==> config.mk <==
export PLATFORM = asap7
export DESIGN_NAME = spi_slave_sync
export DESIGN_NICKNAME = d
export VERILOG_FILES = /design/src/rtl/spi_slave_sync.sv
export SDC_FILE = /design/constraint.sdc
export NUM_CORES = 1
export LEC_CHECK = 0
export ABC_AREA = 0
export BUFFER_PORTS_ARGS = -buffer_cell BUFx4_ASAP7_75t_R
export CELL_PAD_IN_SITES_DETAIL_PLACEMENT = 0
export CELL_PAD_IN_SITES_GLOBAL_PLACEMENT = 1
export CORE_MARGIN = 0.5
export CORE_UTILIZATION = 43
export CORNER = TC
export DETAILED_ROUTE_END_ITERATION = 6
export GPL_TIMING_DRIVEN = 0
export PLACE_DENSITY_LB_ADDON = 0.3
export SLEW_MARGIN = 20
export SYNTH_ARGS = -nofsm -noshare
export SYNTH_HDL_FRONTEND = slang
export SYNTH_SLANG_ARGS = --single-unit
==> constraint.sdc <==
# times in ps, capacitances in fF
create_clock -name clk -period 245 [get_ports clk]
set_input_delay 24.5 -clock clk [delete_from_list [all_inputs] [get_ports clk]]
set_output_delay 24.5 -clock clk [all_outputs]
set_load 5 [all_outputs]
==> src/rtl/spi_slave_sync.sv <==
// SPI slave running entirely on clk: sclk/mosi/ce0 are synchronised and edge-detected.
// Optional underrun output enabled by defining SPI_SLAVE_UNDERRUN_EN.
module spi_slave_sync #(
   parameter int unsigned WIDTH       = 8,
   parameter bit          CPOL        = 1'b0,
   parameter bit          CPHA        = 1'b0,
   parameter int unsigned SYNC_STAGES = 2
) (
   input  logic             clk,
   input  logic             rst,
   input  logic             sclk,
   input  logic             mosi,
   input  logic             ce0,
   output logic             miso,
   output logic             miso_oe,
   input  logic [WIDTH-1:0] tx_data,
   input  logic             tx_valid,
   output logic             tx_ready,
   output logic [WIDTH-1:0] rx_data,
   output logic             rx_valid,
   input  logic             rx_ready,
   output logic             busy,
   output logic             overrun
`ifdef SPI_SLAVE_UNDERRUN_EN
   ,
   output logic             underrun
`endif
);

   localparam int unsigned CW          = $clog2(WIDTH + 1);
   localparam bit          SAMPLE_RISE = (CPOL == CPHA);

   typedef enum logic {IDLE, ACTIVE} state_t;

   state_t                 state, state_nxt;
   logic [SYNC_STAGES-1:0] sclk_sync, mosi_sync, ce0_sync;
   logic                   sclk_d, ce0_d;
   logic                   sclk_s, mosi_s, ce0_s;
   logic                   sample_edge, shift_edge, ce0_fall, ce0_rise;

   logic [CW-1:0]          count, count_nxt;
   logic                   skip, skip_nxt;
   logic [WIDTH-1:0]       rx_shift, rx_shift_nxt, tx_shift, tx_shift_nxt;
   logic [WIDTH-1:0]       hold, hold_nxt, rx_data_nxt;
   logic                   tx_ready_nxt, rx_valid_nxt, overrun_nxt, underrun_nxt;
   logic                   miso_nxt, active_nxt, load, word_done;

   // Input synchronisers plus one edge-detect flop each for sclk and ce0
   always_ff @(posedge clk or posedge rst) begin
      if (rst) begin
         sclk_sync <= {SYNC_STAGES{CPOL}};
         mosi_sync <= '0;
         ce0_sync  <= '1;
         sclk_d    <= CPOL;
         ce0_d     <= 1'b1;
      end else begin
         sclk_sync <= {sclk_sync[SYNC_STAGES-2:0], sclk};
         mosi_sync <= {mosi_sync[SYNC_STAGES-2:0], mosi};
         ce0_sync  <= {ce0_sync[SYNC_STAGES-2:0], ce0};
         sclk_d    <= sclk_sync[SYNC_STAGES-1];
         ce0_d     <= ce0_sync[SYNC_STAGES-1];
      end
   end

   assign sclk_s      = sclk_sync[SYNC_STAGES-1];
   assign mosi_s      = mosi_sync[SYNC_STAGES-1];
   assign ce0_s       = ce0_sync[SYNC_STAGES-1];
   assign sample_edge = SAMPLE_RISE ? (sclk_s & ~sclk_d) : (~sclk_s & sclk_d);
   assign shift_edge  = SAMPLE_RISE ? (~sclk_s & sclk_d) : (sclk_s & ~sclk_d);
   assign ce0_fall    = ~ce0_s & ce0_d;
   assign ce0_rise    = ce0_s & ~ce0_d;

   always_ff @(posedge clk or posedge rst) begin
      if (rst) begin
         state    <= IDLE;
         count    <= '0;
         skip     <= 1'b0;
         rx_shift <= '0;
         tx_shift <= '0;
         hold     <= '0;
         tx_ready <= 1'b1;
         rx_data  <= '0;
         rx_valid <= 1'b0;
         overrun  <= 1'b0;
         miso     <= 1'b0;
         miso_oe  <= 1'b0;
         busy     <= 1'b0;
`ifdef SPI_SLAVE_UNDERRUN_EN
         underrun <= 1'b0;
`endif
      end else begin
         state    <= state_nxt;
         count    <= count_nxt;
         skip     <= skip_nxt;
         rx_shift <= rx_shift_nxt;
         tx_shift <= tx_shift_nxt;
         hold     <= hold_nxt;
         tx_ready <= tx_ready_nxt;
         rx_data  <= rx_data_nxt;
         rx_valid <= rx_valid_nxt;
         overrun  <= overrun_nxt;
         miso     <= miso_nxt;
         miso_oe  <= active_nxt;
         busy     <= active_nxt;
`ifdef SPI_SLAVE_UNDERRUN_EN
         underrun <= underrun_nxt;
`endif
      end
   end

   // A finished word is delivered even if ce0 rises in the same cycle
   always_comb begin
      state_nxt    = state;
      count_nxt    = count;
      skip_nxt     = skip;
      rx_shift_nxt = rx_shift;
      tx_shift_nxt = tx_shift;
      hold_nxt     = hold;
      tx_ready_nxt = tx_ready;
      rx_data_nxt  = rx_data;
      rx_valid_nxt = rx_valid;
      overrun_nxt  = 1'b0;
      load         = 1'b0;
      word_done    = 1'b0;

      case (state)
         IDLE: begin
            if (ce0_fall) begin
               state_nxt = ACTIVE;
               load      = 1'b1;
               count_nxt = '0;
               skip_nxt  = CPHA;
            end
         end
         ACTIVE: begin
            word_done = (count == CW'(WIDTH));
            if (ce0_rise) begin
               state_nxt = IDLE;
               count_nxt = '0;
               skip_nxt  = 1'b0;
            end else if (word_done) begin
               load      = 1'b1;
               count_nxt = '0;
               skip_nxt  = 1'b1;
            end else if (sample_edge) begin
               rx_shift_nxt = {rx_shift[WIDTH-2:0], mosi_s};
               count_nxt    = count + CW'(1);
            end else if (shift_edge) begin
               if (skip) skip_nxt = 1'b0;
               else      tx_shift_nxt = {tx_shift[WIDTH-2:0], 1'b0};
            end
         end
         default: state_nxt = IDLE;
      endcase

      // Load sees the old holding content; a same-cycle write refills it
      if (load) tx_shift_nxt = tx_ready ? '0 : hold;
      underrun_nxt = load & tx_ready;
      if (tx_valid && tx_ready) begin
         hold_nxt     = tx_data;
         tx_ready_nxt = 1'b0;
      end else if (load) begin
         tx_ready_nxt = 1'b1;
      end

      if (word_done) begin
         rx_data_nxt  = rx_shift;
         rx_valid_nxt = 1'b1;
         overrun_nxt  = rx_valid & ~rx_ready;
      end else if (rx_valid && rx_ready) begin
         rx_valid_nxt = 1'b0;
      end

      active_nxt = (state_nxt == ACTIVE);
      miso_nxt   = active_nxt & tx_shift_nxt[WIDTH-1];
   end

endmodule

# ---- Yosys cells after proc, flatten, opt, wreduce, memory -nomap -nowiden
# Cells that the tools add are included.
dict set report op_classes {
  n_addsub 1
  multipliers 0
  div 0
  order_cmp 0
  eq_ne 9
  n_shift 0
  mux 31
  bitwise 14
  reduce_logical 10
}
# cell n
set ops {}
lappend ops {{8-bit 2-to-1 mux} 8}
lappend ops {{4-bit 2-to-1 mux} 4}
lappend ops {{1-bit 2-to-1 mux} 15}
lappend ops {{4-bit by 1-bit != test with 1-bit output, second input constant} 2}
lappend ops {{1-bit inverter} 8}
lappend ops {{4-bit one-hot mux with 2 select lines} 1}
lappend ops {{2-bit nonzero test} 4}
lappend ops {{1-bit AND} 6}
lappend ops {{2-bit by 1-bit != test with 1-bit output, second input constant} 3}
lappend ops {{1-bit one-hot mux with 2 select lines} 3}
lappend ops {{6-bit AND reduction} 1}
lappend ops {{4-bit by 1-bit adder with 4-bit output, second input constant} 1}
lappend ops {{4-bit == test, second input constant} 1}
lappend ops {{2-bit != test, second input constant} 2}
lappend ops {{4-bit by 2-bit != test with 1-bit output, second input constant} 1}
lappend ops {{4-bit AND reduction} 1}
lappend ops {{3-bit AND reduction} 1}
lappend ops {{1-bit logical AND} 2}
lappend ops {{2-bit AND reduction} 1}
dict set report word_totals {
  reg_bits 50
  latchBits 0
  mem_bits_rw 0
  mem_bits_ro 0
  in_bits 15
  mem_count 0
}

# ---- Logic depth before layout (Yosys ltp)
# Gate-level depths: netlist (run 1).
dict set report logic_depth {
  depth_word 9
  depth_mapped 7
}

# ---- Worst setup path before layout (run 1)
# Ideal clock, no wire load.
dict set report synth_timing {
  kind {register -> register}
  from {reg state}
  to {reg count[2]}
  arrival_time_ps 264.3
  path_slack_ps -41.8
  path_stages_with_launch 8
  path_buffers 2
  synth_period_minus_slack_ps 286.8
  path_cell_list {DFFASRHQNx1 INVx2 OA21x2 BUFx2 AO32x1 BUFx6f OR5x1 NAND2x1}
}
dict set report synth_between {
  elab_chain_len 3
  elab_cells_between_ends 5
}
# item line_no
set synth_rtl {}
lappend synth_rtl {{from (decl)} 35} ;# state_t state, state_nxt;
lappend synth_rtl {{from (signal assigned)} 92} ;# state <= state_nxt;
lappend synth_rtl {{1-bit inverter} n/a}
lappend synth_rtl {{2-bit != test (no line)} n/a}
lappend synth_rtl {{2-bit AND reduction (no line)} n/a}
lappend synth_rtl {{to (signal assigned)} 93} ;# count <= count_nxt;
lappend synth_rtl {{to (decl)} 41} ;# logic [CW-1:0] count, count_nxt;
# Several ways; a longest one is shown, not always the timed one.
# A chain may end at the register's enable or synchronous reset.

# ---- Worst setup path after layout (run 1)
dict set report layout_timing {
  from {reg count[0]}
  to {reg tx_shift[4]}
}
dict set report layout_between {
  elab_chain_len 6
  elab_cells_between_ends 12
}
# item line_no
set layout_rtl {}
lappend layout_rtl {{4-bit == test *} 136} ;# word_done = (count == CW'(WIDTH));
lappend layout_rtl {{1-bit 2-to-1 mux} 141} ;# end else if (word_done) begin
lappend layout_rtl {{1-bit 2-to-1 mux} 137} ;# if (ce0_rise) begin
lappend layout_rtl {{1-bit one-hot mux with 2 select lines} 126} ;# case (state)
lappend layout_rtl {{2-bit != test (no line), or another cell as far along} n/a}
lappend layout_rtl {{6-bit AND reduction (no line)} n/a}
lappend layout_rtl {{to (signal assigned)} 96} ;# tx_shift <= tx_shift_nxt;
lappend layout_rtl {{to (decl)} 43} ;# logic [WIDTH-1:0] rx_shift, rx_shift_nxt, tx_shift, tx_shift_nxt;
# Every way passes the cells marked *; elsewhere a longest branch is shown, timed or not.

==> parameters.txt, run 1 <==
Parameter                              Value

Critical path
  Peak fanout along the critical path    7
  Worst-case reg-to-reg path depth    6
  Reg-to-Reg End    tx_shift[4]
  Critical register-to-register path startpoint    count[0]
  Reg2reg setup slack    -17 ps
  Startpoint class of the critical path    flip-flop
  Worst setup endpoint    tx_shift[4]
  Buffer and inverter count on the worst path    2
  Worst setup startpoint    count[0]
  Critical path data arrival time    300 ps
  Data required time at the worst endpoint    283 ps
  Maximum cell stage delay along the critical path    66 ps
  Slowest stage cell on the critical path    DFFASRHQNx1_ASAP7_75t_R
  Cell family with the largest share of critical-path delay    compound AO/OA/AOI/OAI gates
  Kind of critical path    flip-flop to flip-flop
  CP Capture Type    flip-flop
  Stages on the worst setup path    6
  Cell chain of the critical path    BUFx6f, INVx4, OR5x1, AO221x2, OA222x2, AOI21x1

Yosys
  Area fraction in compound gates after synthesis    21.57%
  Yosys warns    1
  Synthesis-stage register bit count    50
  Simple-gate portion of the synthesized area    13.10%
  Post-synthesis share of cell area spent on full adders, half adders and majority gates    0%
  Count of distinct cell types in the synthesized netlist    26
  Post-synthesis share of cell area spent on xor and xnor gates    0%
  Average cell area after synthesis    0.1652 sq um
  Commonest cells post-synth    DFFASRHQNx1_ASAP7_75t_R (50), INVx1_ASAP7_75t_R (28), OA21x2_ASAP7_75t_R (21)
  Post-Syn Instances    196
  Dominant cells by area after synthesis    DFFASRHQNx1_ASAP7_75t_R (59%), OA21x2_ASAP7_75t_R (6.6%), AOI21x1_ASAP7_75t_R (5.8%), NAND2x1_ASAP7_75t_R (5.1%), INVx1_ASAP7_75t_R (3.8%)
  Post-synthesis cell area    32.38 sq um
  Post-synthesis async set-or-reset flop share    100.0%
  Cell taking the most area after synthesis    DFFASRHQNx1_ASAP7_75t_R
  Proportion of netlist area held by the largest area contributor    58.53%
  Most frequently used cell type in the post-synthesis netlist    DFFASRHQNx1_ASAP7_75t_R
  Dominant synthesized flop cell    DFFASRHQNx1_ASAP7_75t_R
  Main combinational cell family by area after synthesis    compound AO/OA/AOI/OAI gates
  Sequential fraction of the synthesis area    58.53%

GRT
  Global-route wire length before repair    872 um
  Aggregate global-route resource usage    7.400%
  Number of global-route vias before repair    1991
  Largest net degree at the start of global routing    21
  Global route total overflow    0

Routing
  Count of unresolved DRC violations after routing    0
  Post-DRT Antenna Nets    0
  M3 wirelength from detailed routing    255 um
  Total Wirelength    500 um
  Routed WL per cell    1.292 um
  Via-to-Cell Ratio    5.548
  Via total after detailed routing    2147
  Number of violations reported at the end of detailed-routing iteration 0    19
  Amount of wire on M4 after detailed routing    29 um
  First drt pass iteration count    4
  M2 Routed Length    206 um

Power and ir drop
  Post-route total power    563.4 uW
  Worst IR drop on VDD    3078 uV
  Static leakage    34.34 nW
  Pint    387.3 uW
  Fraction of power consumed by combinational cells    25.4%
  Switching power of the nets    176.0 uW
  Share of total power in the clock network    23.5%
  Net switching fraction of the power    31.25%
  Power per Cell Area    12660 nW/um^2
  Share of power burned in registers    51.1%

Clocking
  TritonCTS clock tree    done
  Cell chosen for the clock root    BUFx2_ASAP7_75t_R
  Deepest level of the CTS H-tree    2
  Cts bufs inserted    5
  Worst-skew pair later-pin latency    57 ps
  Clock Path Buffers    2
  Sink Count    50
  Clock transition time at the flip-flop clock pins of the worst setup and hold paths    44 ps

STA
  Hold_ws    4.569 ps
  Worst clock skew    6.047 ps
  Headroom to the max-slew limit    77.13%
  Min Clock Period, post-route    261.7 ps
  Number of slew-limit violations in the final report    0
  Highest achievable clock rate    3821 MHz
  Final setup viols    20
  Minimum setup slack in the final design    -16.74 ps
  Summed negative setup slack over all endpoints    -207.4 ps
  Pin slew with the least headroom to its limit    73.17 ps
  RSZ-0062 raised after global routing    true
  Final hold vios    0
  Final worst path period share    106.8%

Floorplan
  Total core area    71.86 sq um
  I/O pin total    29
  Horiz. Die Dim    9.677 um
  Height of the die    9.677 um
  Full die area    93.64 sq um
  Starting utilization of the core area    45.06%
  Cell Rows    31

Placed design
  Port buffer count    28
  Weighted congestion at the end of routability-driven global placement    0.5151
  Area after detailed placement    39.89 sq um
  Worst slack, placed    -48.70 ps
  Detailed placement HPWL    350.6 um

Layout
  Ant. Diodes    0
  Final nets    339
  Area growth from synthesis to layout    37.42%
  Share of cells above drive strength 1    42.77%
  Final Cell Area    44.50 sq um

Outcome
  Violations in the final reports    setup timing
  Result of the run    finished, violations left

Run
  Number of max-cap violations    0

Min path
  Worst min-delay path class    primary input to flip-flop
[power groups by stage]
| stage | clock network, mW | logic (mW) | registers, mW |
|---|---|---|---|
| after floorplan | 0 | 0.0999 | 0.292 |
| after global placement | 0 | 0.117 | 0.298 |
| after detailed placement | 0 | 0.122 | 0.297 |
| after CTS | 0.135 | 0.143 | 0.288 |
| after global routing | 0.140 | 0.150 | 0.292 |
| final | 0.132 | 0.143 | 0.288 |
[sequential cells by signal, summed over array words and instances, names as in the netlist]
register and count:
hold 8, rx_data 8, rx_shift 8, tx_shift 8
count 4, ce0_sync 2, mosi_sync 2, sclk_sync 2
ce0_d 1, miso 1, overrun 1, rx_valid 1
sclk_d 1, skip 1, state 1, tx_ready 1
[final cells by class]
cell class                 count  area, sq um
tie                           50        2.187
clock buffer                   7       0.7727
fill                         392        27.37
timing repair buffer          76        7.377
inverter                      30        1.429
tap                           62        1.808
clock inverter                 1      0.07290
sequential                    50        18.95
buffer                         5       0.5103
multi-input combinational    106        11.39
[tightest hold or removal path, delay by kind of cell]
kind	cells	cell delay, ps
compound gates	1	23
buf+inv	2	38
[layer usage]
metal  GRT usage [%]  share of wire [%]  vias up
M1                 -                  -      869
M2             17.89                 41     1194
M3             14.50                 51       71
M4             2.076                5.8       13
M5             1.922                1.6        0
M6                 0                  0        0
M7                 0                  0        -
[cell families after synthesis]
kind of cell,count (synthesis)
AO/OA/AOI/OAI,60
buffers and inverters,39
flip-flops,50
other,1
AND/OR/NAND/NOR,46
[worst min path at each step]
stage / startpoint / end / slack, ps / depth (start not counted)
6_report: tx_data[0] / hold[0] / 5 / 3
5_1_grt: tx_data[1] / hold[1] / 1 / 3
4_1_cts: tx_data[7] / hold[7] / 4 / 3
3_5_place_dp: sclk / sclk_sync[0] / 37 / 1
3_3_place_gp: sclk / sclk_sync[0] / 37 / 1
2_1_floorplan: ce0 / ce0_sync[0] / 14 / 0
[cell usage in the layout (no fill, tap or decap), types with 2 or more instances in the layout]
cell type and count:
BUFx10_ASAP7_75t_R 2, NAND2x1_ASAP7_75t_R 19, DFFASRHQNx1_ASAP7_75t_R 50, TIEHIx1_ASAP7_75t_R 50, OR3x1_ASAP7_75t_R 4, AND3x1_ASAP7_75t_R 3
AO21x1_ASAP7_75t_R 6, AND2x2_ASAP7_75t_R 9, BUFx4_ASAP7_75t_R 26, AOI21x1_ASAP7_75t_R 16, AND4x1_ASAP7_75t_R 2, OR5x1_ASAP7_75t_R 2
BUFx6f_ASAP7_75t_R 7, OA222x2_ASAP7_75t_R 6, INVx1_ASAP7_75t_R 24, OAI21x1_ASAP7_75t_R 4, INVx2_ASAP7_75t_R 5, OA21x2_ASAP7_75t_R 21
BUFx3_ASAP7_75t_R 17, AO32x1_ASAP7_75t_R 2, BUFx12f_ASAP7_75t_R 2, BUFx2_ASAP7_75t_R 32, BUFx4f_ASAP7_75t_R 2
[timing repair]
item / CTS / global route
pin swaps: 8 / 11
endpoints found under the setup margin: 30 / 24
setup buffers: 18 / 5
hold buffers: 24 / 0
gates resized for setup: 9 / 8
hold endpoints to repair: 24 / 0
[through the flow]
step / util, % / cells
after floorplan: - / 245
final: 61.92 / 387
after global routing: 61.92 / 387
after detailed placement: 55.51 / 337
after global placement: 54.76 / 335
after CTS: 61.68 / 386
(Power assumes the default switching activity.)
==> run 2, diff against run 1 <==
--- a/config.mk
+++ b/config.mk
@@ -15,6 +15,7 @@
 export DETAILED_ROUTE_END_ITERATION = 6
 export GPL_TIMING_DRIVEN = 0
 export PLACE_DENSITY_LB_ADDON = 0.3
+export SETUP_SLACK_MARGIN = 5.0
 export SLEW_MARGIN = 20
 export SYNTH_ARGS = -nofsm -noshare
 export SYNTH_HDL_FRONTEND = slang
==> parameters.txt, run 2 (synthesis gave the netlist of run 1 again) <==
Parameter                              Value

Clocking
  Clock Path Buffers    2 (unchanged)
  Cts bufs inserted    5 (unchanged)
  Deepest level of the CTS H-tree    2 (unchanged)
  Cell chosen for the clock root    BUFx2_ASAP7_75t_R (unchanged)
  TritonCTS clock tree    done (unchanged)
  Sink Count    50 (unchanged)
  Worst-skew pair later-pin latency    56 ps (was 57 ps)
  Clock transition time at the flip-flop clock pins of the worst setup and hold paths    44 ps (about the same)

GRT
  Aggregate global-route resource usage    7.954% (was 7.400%)
  Global-route wire length before repair    937 um (was 872 um)
  Largest net degree at the start of global routing    26 (was 21)
  Number of global-route vias before repair    2174 (was 1991)
  Global route total overflow    0 (unchanged)

Placed design
  Placed insts    337 (unchanged)
  Port buffer count    28 (unchanged)
  Area after detailed placement    40.39 sq um (was 39.89 sq um)
  Detailed placement HPWL    372.7 um (was 350.6 um)
  Weighted congestion at the end of routability-driven global placement    0.5247 (was 0.5151)
  Worst slack, placed    -47.43 ps (was -48.70 ps)

Routing
  Number of violations reported at the end of detailed-routing iteration 0    27 (was 19)
  First drt pass iteration count    2 (was 4)
  Post-DRT Antenna Nets    0 (unchanged)
  Total Wirelength    536 um (was 500 um)
  Via-to-Cell Ratio    5.797 (was 5.548)
  Via total after detailed routing    2261 (was 2147)
  Routed WL per cell    1.374 um (was 1.292 um)
  Count of unresolved DRC violations after routing    0 (unchanged)

Floorplan
  Height of the die    9.677 um (unchanged)
  Starting utilization of the core area    45.06% (unchanged)
  Full die area    93.64 sq um (unchanged)
  Cell Rows    31 (unchanged)
  I/O pin total    29 (unchanged)
  Total core area    71.86 sq um (unchanged)
  Horiz. Die Dim    9.677 um (unchanged)

STA
  Final worst path period share    107.8% (was 106.8%)
  Headroom to the max-slew limit    76.30% (was 77.13%)
  Summed negative setup slack over all endpoints    -250.9 ps (was -207.4 ps)
  Final hold vios    0 (unchanged)
  Minimum setup slack in the final design    -19.19 ps (was -16.74 ps)
  Worst clock skew    6.226 ps (was 6.047 ps)
  Pin slew with the least headroom to its limit    75.84 ps (was 73.17 ps)
  Final setup viols    22 (was 20)
  RSZ-0062 raised after global routing    true (unchanged)
  Hold_ws    0.2876 ps (was 4.569 ps)
  Number of slew-limit violations in the final report    0 (unchanged)
  Min Clock Period, post-route    264.2 ps (was 261.7 ps)
  Highest achievable clock rate    3785 MHz (was 3821 MHz)

Power and ir drop
  Worst IR drop on VDD    3137 uV (was 3078 uV)
  Post-route total power    569.6 uW (was 563.4 uW)
  Static leakage    36.08 nW (was 34.34 nW)
  Power per Cell Area    12530 nW/um^2 (was 12660 nW/um^2)

Layout
  Cell Count, Final, Fillers Out    390 (was 387)
  Area growth from synthesis to layout    40.34% (was 37.42%)
  Final Cell Area    45.45 sq um (was 44.50 sq um)
  Share of cells above drive strength 1    43.29% (was 42.77%)
  Finished Core Util    63.24% (was 61.92%)
  Total area of sequential cells    18.95 sq um (unchanged)
  Commonest non-fill, non-tap cells in the layout    DFFASRHQNx1_ASAP7_75t_R (50), TIEHIx1_ASAP7_75t_R (50), BUFx2_ASAP7_75t_R (31) (was DFFASRHQNx1_ASAP7_75t_R (50), TIEHIx1_ASAP7_75t_R (50), BUFx2_ASAP7_75t_R (32))
  Final nets    342 (was 339)
  Ant. Diodes    0 (unchanged)
  Combined area of the multi-input logic cells    11.90 sq um (was 11.39 sq um)
  Final-layout fill cell count    392 (unchanged)

Run
  Number of max-cap violations    0 (unchanged)

Outcome
  Violations in the final reports    setup timing (unchanged)
  Result of the run    finished, violations left (unchanged)

Critical path
  Critical path data arrival time    302 ps (was 300 ps)
  Critical register-to-register path startpoint    state (was count[0])
  CP Capture Type    flip-flop (unchanged)
  Data required time at the worst endpoint    283 ps (about the same)
  Worst setup startpoint    state (was count[0])
  Worst-case reg-to-reg path depth    5 (was 6)
  Startpoint class of the critical path    flip-flop (unchanged)
  Kind of critical path    flip-flop to flip-flop (unchanged)
  Reg2reg setup slack    -19 ps (was -17 ps)
  Peak fanout along the critical path    7 (unchanged)
  Reg-to-Reg End    tx_shift[4] (unchanged)

Min path
  Worst min-delay path class    primary input to flip-flop (unchanged)
  Hold Startpoint    rx_ready (was tx_data[0])
  Instance count along the most critical hold path    4 (was 3)
  Hold Path End    overrun (was hold[0])
[run 2: repair_timing]
action	CTS	global route
setup buffers	15	9
endpoints found under the setup margin	33	33
resized for setup	14	7
hold buffers	23	0
hold endpoints to repair	24	0
pin swaps	13	12
[run 2: per-layer routing]
layer | global-route usage (%) | vias up | routed length, um
M2 | 18.87 | 1275 | 210
M6 | 0 | 0 | 0
M5 | 2.297 | 0 | 14
M4 | 2.166 | 24 | 29
M7 | 0 | - | 0
M3 | 15.78 | 88 | 281
M1 | - | 874 | -
[run 2: worst max-delay path: stages (launching register included)]
cell and delay (ps):
DFFASRHQNx1_ASAP7_75t_R 84, OR5x1_ASAP7_75t_R 60, AO221x1_ASAP7_75t_R 32, BUFx3_ASAP7_75t_R 24, OA222x2_ASAP7_75t_R 31, AOI21x1_ASAP7_75t_R 13
[run 2: worst max-delay path by stage]
stage               cells past startpoint          end
finish                                  5  tx_shift[4]
global placement                        2        ce0_d
CTS                                     7     count[2]
global route                            6  tx_shift[6]
detailed placement                      6  tx_shift[2]
floorplan                               6     count[2]
[run 2: area by class of cell]
type	count	share of cell area (%)
Buffer	7	1.797
Clock buffer	8	1.797
Inverter	30	3.144
Multi-Input combinational cell	106	26.18
Sequential cell	50	41.71
Tap cell	62	3.978
Tie cell	50	4.812
Timing Repair Buffer	77	16.59
[run 2: where the power goes]
group,total (mW),internal [mW],leakage [nW],switching (mW)
sequential,0.290,0.253,8.56,0.0371
clock,0.129,0.0556,0.955,0.0732
combinational,0.151,0.0841,26.6,0.0671
total,0.570,0.392,36.1,0.177
==> run 3, diff against run 2 <==
--- a/config.mk
+++ b/config.mk
@@ -5,7 +5,7 @@
 export SDC_FILE = /design/constraint.sdc
 export NUM_CORES = 1
 export LEC_CHECK = 0
-export ABC_AREA = 0
+export ABC_AREA = 1
 export BUFFER_PORTS_ARGS = -buffer_cell BUFx4_ASAP7_75t_R
 export CELL_PAD_IN_SITES_DETAIL_PLACEMENT = 0
 export CELL_PAD_IN_SITES_GLOBAL_PLACEMENT = 1
==> constraint.sdc (replaced) <==
# times in ps, capacitances in fF
create_clock -name clk -period 220 [get_ports clk]
set_input_delay 22 -clock clk [delete_from_list [all_inputs] [get_ports clk]]
set_output_delay 22 -clock clk [all_outputs]
set_load 5 [all_outputs]
==> parameters.txt, run 3 <==
Parameter                              Value

Critical path
  Reg2reg setup slack    -30 ps (was -19 ps)
  Worst setup startpoint    count[3] (was state)
  Cell chain of the critical path    INVx3, NAND2x2, INVx2, NAND2x2, OAI21x1, BUFx6f, NAND2x1, NAND2x1 (was OR5x1, AO221x1, BUFx3, OA222x2, AOI21x1)
  CP Capture Type    flip-flop (unchanged)
  Data required time at the worst endpoint    258 ps (was 283 ps)
  Stages on the worst setup path    8 (was 5)
  Maximum cell stage delay along the critical path    81 ps (was 84 ps)
  Kind of critical path    flip-flop to flip-flop (unchanged)
  Critical path data arrival time    287 ps (was 302 ps)
  Worst-case reg-to-reg path depth    8 (was 5)
  Startpoint class of the critical path    flip-flop (unchanged)
  Slowest stage cell on the critical path    DFFASRHQNx1_ASAP7_75t_R (unchanged)
  Buffer and inverter count on the worst path    3 (was 1)
  Cell family with the largest share of critical-path delay    flip-flops (unchanged)
  Peak fanout along the critical path    5 (was 7)
  Critical register-to-register path startpoint    count[3] (was state)
  Worst setup endpoint    tx_shift[7] (was tx_shift[4])
  Reg-to-Reg End    tx_shift[7] (was tx_shift[4])

Layout
  Ant. Diodes    0 (unchanged)
  Finished Core Util    60.20% (was 63.24%)
  Commonest non-fill, non-tap cells in the layout    DFFASRHQNx1_ASAP7_75t_R (50), TIEHIx1_ASAP7_75t_R (50), INVx1_ASAP7_75t_R (37) (was DFFASRHQNx1_ASAP7_75t_R (50), TIEHIx1_ASAP7_75t_R (50), BUFx2_ASAP7_75t_R (31))
  Area growth from synthesis to layout    37.96% (was 40.34%)
  Final nets    380 (was 342)
  Cell Count, Final, Fillers Out    432 (was 390)
  Share of cells above drive strength 1    39.89% (was 43.29%)
  Final Cell Area    47.79 sq um (was 45.45 sq um)

Floorplan
  Horiz. Die Dim    9.975 um (was 9.677 um)
  Full die area    99.50 sq um (was 93.64 sq um)
  Cell Rows    33 (was 31)
  Height of the die    9.975 um (was 9.677 um)
  I/O pin total    29 (unchanged)
  Starting utilization of the core area    43.64% (was 45.06%)
  Total core area    79.39 sq um (was 71.86 sq um)

Routing
  First drt pass iteration count    2 (unchanged)
  Total Wirelength    561 um (was 536 um)
  Routed WL per cell    1.299 um (was 1.374 um)
  M2 Routed Length    225 um (was 210 um)
  Via total after detailed routing    2357 (was 2261)
  Number of violations reported at the end of detailed-routing iteration 0    40 (was 27)
  Count of unresolved DRC violations after routing    0 (unchanged)
  Via-to-Cell Ratio    5.456 (was 5.797)
  Amount of wire on M4 after detailed routing    31 um (was 29 um)
  Highest routed layer    M5 (unchanged)
  M3 wirelength from detailed routing    288 um (was 281 um)
  Post-DRT Antenna Nets    0 (unchanged)

Yosys
  Most frequently used cell type in the post-synthesis netlist    DFFASRHQNx1_ASAP7_75t_R (unchanged)
  Main combinational cell family by area after synthesis    compound AO/OA/AOI/OAI gates (unchanged)
  Count of distinct cell types in the synthesized netlist    23 (was 26)
  Synthesis-stage register bit count    50 (unchanged)
  Post-synthesis share of cell area spent on xor and xnor gates    0% (unchanged)
  Post-synthesis async set-or-reset flop share    100.0% (unchanged)
  Post-Syn Instances    229 (was 196)
  Post-synthesis share of cell area spent on full adders, half adders and majority gates    0% (unchanged)
  Commonest cells post-synth    DFFASRHQNx1_ASAP7_75t_R (50), INVx1_ASAP7_75t_R (40), NOR2x1_ASAP7_75t_R (30) (was DFFASRHQNx1_ASAP7_75t_R (50), INVx1_ASAP7_75t_R (28), OA21x2_ASAP7_75t_R (21))
  Post-synthesis cell area    34.64 sq um (was 32.38 sq um)
  Average cell area after synthesis    0.1513 sq um (was 0.1652 sq um)
  Yosys warns    1 (unchanged)
  Simple-gate portion of the synthesized area    17.80% (was 13.10%)
  Dominant cells by area after synthesis    DFFASRHQNx1_ASAP7_75t_R (55%), NOR2x1_ASAP7_75t_R (7.6%), NAND2x1_ASAP7_75t_R (5.6%), INVx1_ASAP7_75t_R (5.1%), OA21x2_ASAP7_75t_R (4.1%) (was DFFASRHQNx1_ASAP7_75t_R (59%), OA21x2_ASAP7_75t_R (6.6%), AOI21x1_ASAP7_75t_R (5.8%), NAND2x1_ASAP7_75t_R (5.1%), INVx1_ASAP7_75t_R (3.8%))
  Sequential fraction of the synthesis area    54.71% (was 58.53%)
  Dominant synthesized flop cell    DFFASRHQNx1_ASAP7_75t_R (unchanged)
  Proportion of netlist area held by the largest area contributor    54.71% (was 58.53%)
  Cell taking the most area after synthesis    DFFASRHQNx1_ASAP7_75t_R (unchanged)
  Area fraction in compound gates after synthesis    18.98% (was 21.57%)

Outcome
  Violations in the final reports    setup timing (unchanged)
  Result of the run    finished, violations left (unchanged)

GRT
  Number of global-route vias before repair    2173 (was 2174)
  Global route total overflow    0 (unchanged)
  Largest net degree at the start of global routing    51 (was 26)
  Aggregate global-route resource usage    7.231% (was 7.954%)
  Global-route wire length before repair    931 um (was 937 um)

STA
  Number of slew-limit violations in the final report    0 (unchanged)
  Minimum setup slack in the final design    -29.59 ps (was -19.19 ps)
  RSZ-0062 raised after global routing    true (unchanged)
  Worst clock skew    6.252 ps (was 6.226 ps)
  Final setup viols    34 (was 22)
  Headroom to the max-slew limit    31.71% (was 76.30%)
  Highest achievable clock rate    4007 MHz (was 3785 MHz)
  Pin slew with the least headroom to its limit    218.5 ps (was 75.84 ps)
  Final hold vios    0 (unchanged)
  Min Clock Period, post-route    249.6 ps (was 264.2 ps)
  Final worst path period share    113.5% (was 107.8%)

Power and ir drop
  Static leakage    36.51 nW (was 36.08 nW)
  Post-route total power    833.6 uW (was 569.6 uW)
  Power per Cell Area    17440 nW/um^2 (was 12530 nW/um^2)
  Worst IR drop on VDD    4223 uV (was 3137 uV)

Placed design
  Area after detailed placement    41.70 sq um (was 40.39 sq um)
  Weighted congestion at the end of routability-driven global placement    0.5206 (was 0.5247)
  Placed insts    372 (was 337)
  Port buffer count    28 (unchanged)
  Detailed placement HPWL    354 um (was 372.7 um)

Clocking
  TritonCTS clock tree    done (unchanged)
  Deepest level of the CTS H-tree    2 (unchanged)
  Cts bufs inserted    5 (unchanged)
  Worst-skew pair later-pin latency    57 ps (was 56 ps)
  Sink Count    50 (unchanged)
  Cell chosen for the clock root    BUFx2_ASAP7_75t_R (unchanged)
  Clock transition time at the flip-flop clock pins of the worst setup and hold paths    46 ps (was 44 ps)
  Clock Path Buffers    2 (unchanged)

Min path
  Worst min-delay path class    primary input to flip-flop (unchanged)

Run
  Number of max-cap violations    0 (unchanged)
run 3: changes by cell type after synthesis, moves of 8 or more:
cell / delta
AND2x2_ASAP7_75t_R: -9
AO21x2_ASAP7_75t_R: +9
AOI21x1_ASAP7_75t_R: -8
INVx1_ASAP7_75t_R: +12
NOR2x1_ASAP7_75t_R: +28
OAI21x1_ASAP7_75t_R: +8
run 3: power breakdown:
part	switching (mW)	internal, mW	leakage, nW
sequential	0.0472	0.309	8.17
clock	0.0851	0.0498	0.844
combinational	0.182	0.160	27.5
total	0.315	0.519	36.5
run 3: tightest hold or removal path: cells and delay by family:
kind	cells	cell delay (ps)
buf+inv	4	74
run 3: what timing repair did:
action / CTS / global route
resized for setup: 15 / 12
cloned: 2 / 0
endpoints found under the hold margin: 13 / 8
hold buffers: 19 / 8
setup endpoints to repair: 36 / 44
setup buffers: 19 / 5
pin swaps: 16 / 15
run 3: how the worst min path moves through the flow:
stage | cells past startpoint | slack (ps) | to | start
final | 4 | 15 | mosi_sync[0] | mosi
after CTS | 3 | 0.4 | hold[3] | tx_data[3]
after floorplan | 0 | 12 | ce0_sync[0] | ce0
after global placement | 1 | 34 | mosi_sync[0] | mosi
after global routing | 4 | 10 | sclk_sync[0] | sclk
after detailed placement | 1 | 35 | mosi_sync[0] | mosi
run 3: cell families (layout without fill, tap and decap cells):
group | after synthesis | count (layout)
and+or+nand+nor | 65 | 65
AOI/OAI and AO/OA | 60 | 60
buffers and inverters | 53 | 141
DFF | 50 | 50
other | 1 | 50
run 3: cell type report:
class / instances / area (sq um)
Tap cell: 66 / 1.925
Tie cell: 50 / 2.187
Multi-Input combinational cell: 125 / 13.38
Sequential cell: 50 / 18.95
Buffer: 7 / 0.9623
Fill cell: 445 / 31.59
Timing Repair Buffer: 80 / 7.436
Clock inverter: 1 / 0.1021
Clock buffer: 7 / 0.6415
Inverter: 46 / 2.202
run 3: per-layer routing:
metal  track usage (%)  up-vias
M7                   0        -
M6                   0        0
M5               1.881        0
M4               1.936       22
M3               14.57       81
M2               17.00     1328
M1                   -      926
run 3: per-stage QoR:
stage / hold slack (ps) / setup WS (ps) / setup TNS [ps]
2_1_floorplan: 11.62 / -25.80 / -464.5
3_3_place_gp: 34.48 / -39.58 / -883.6
3_5_place_dp: 34.53 / -39.59 / -936.6
4_1_cts: 0.4416 / -28.59 / -675.9
5_1_grt: 9.793 / -36.03 / -1014
6_report: 14.72 / -29.59 / -774.5
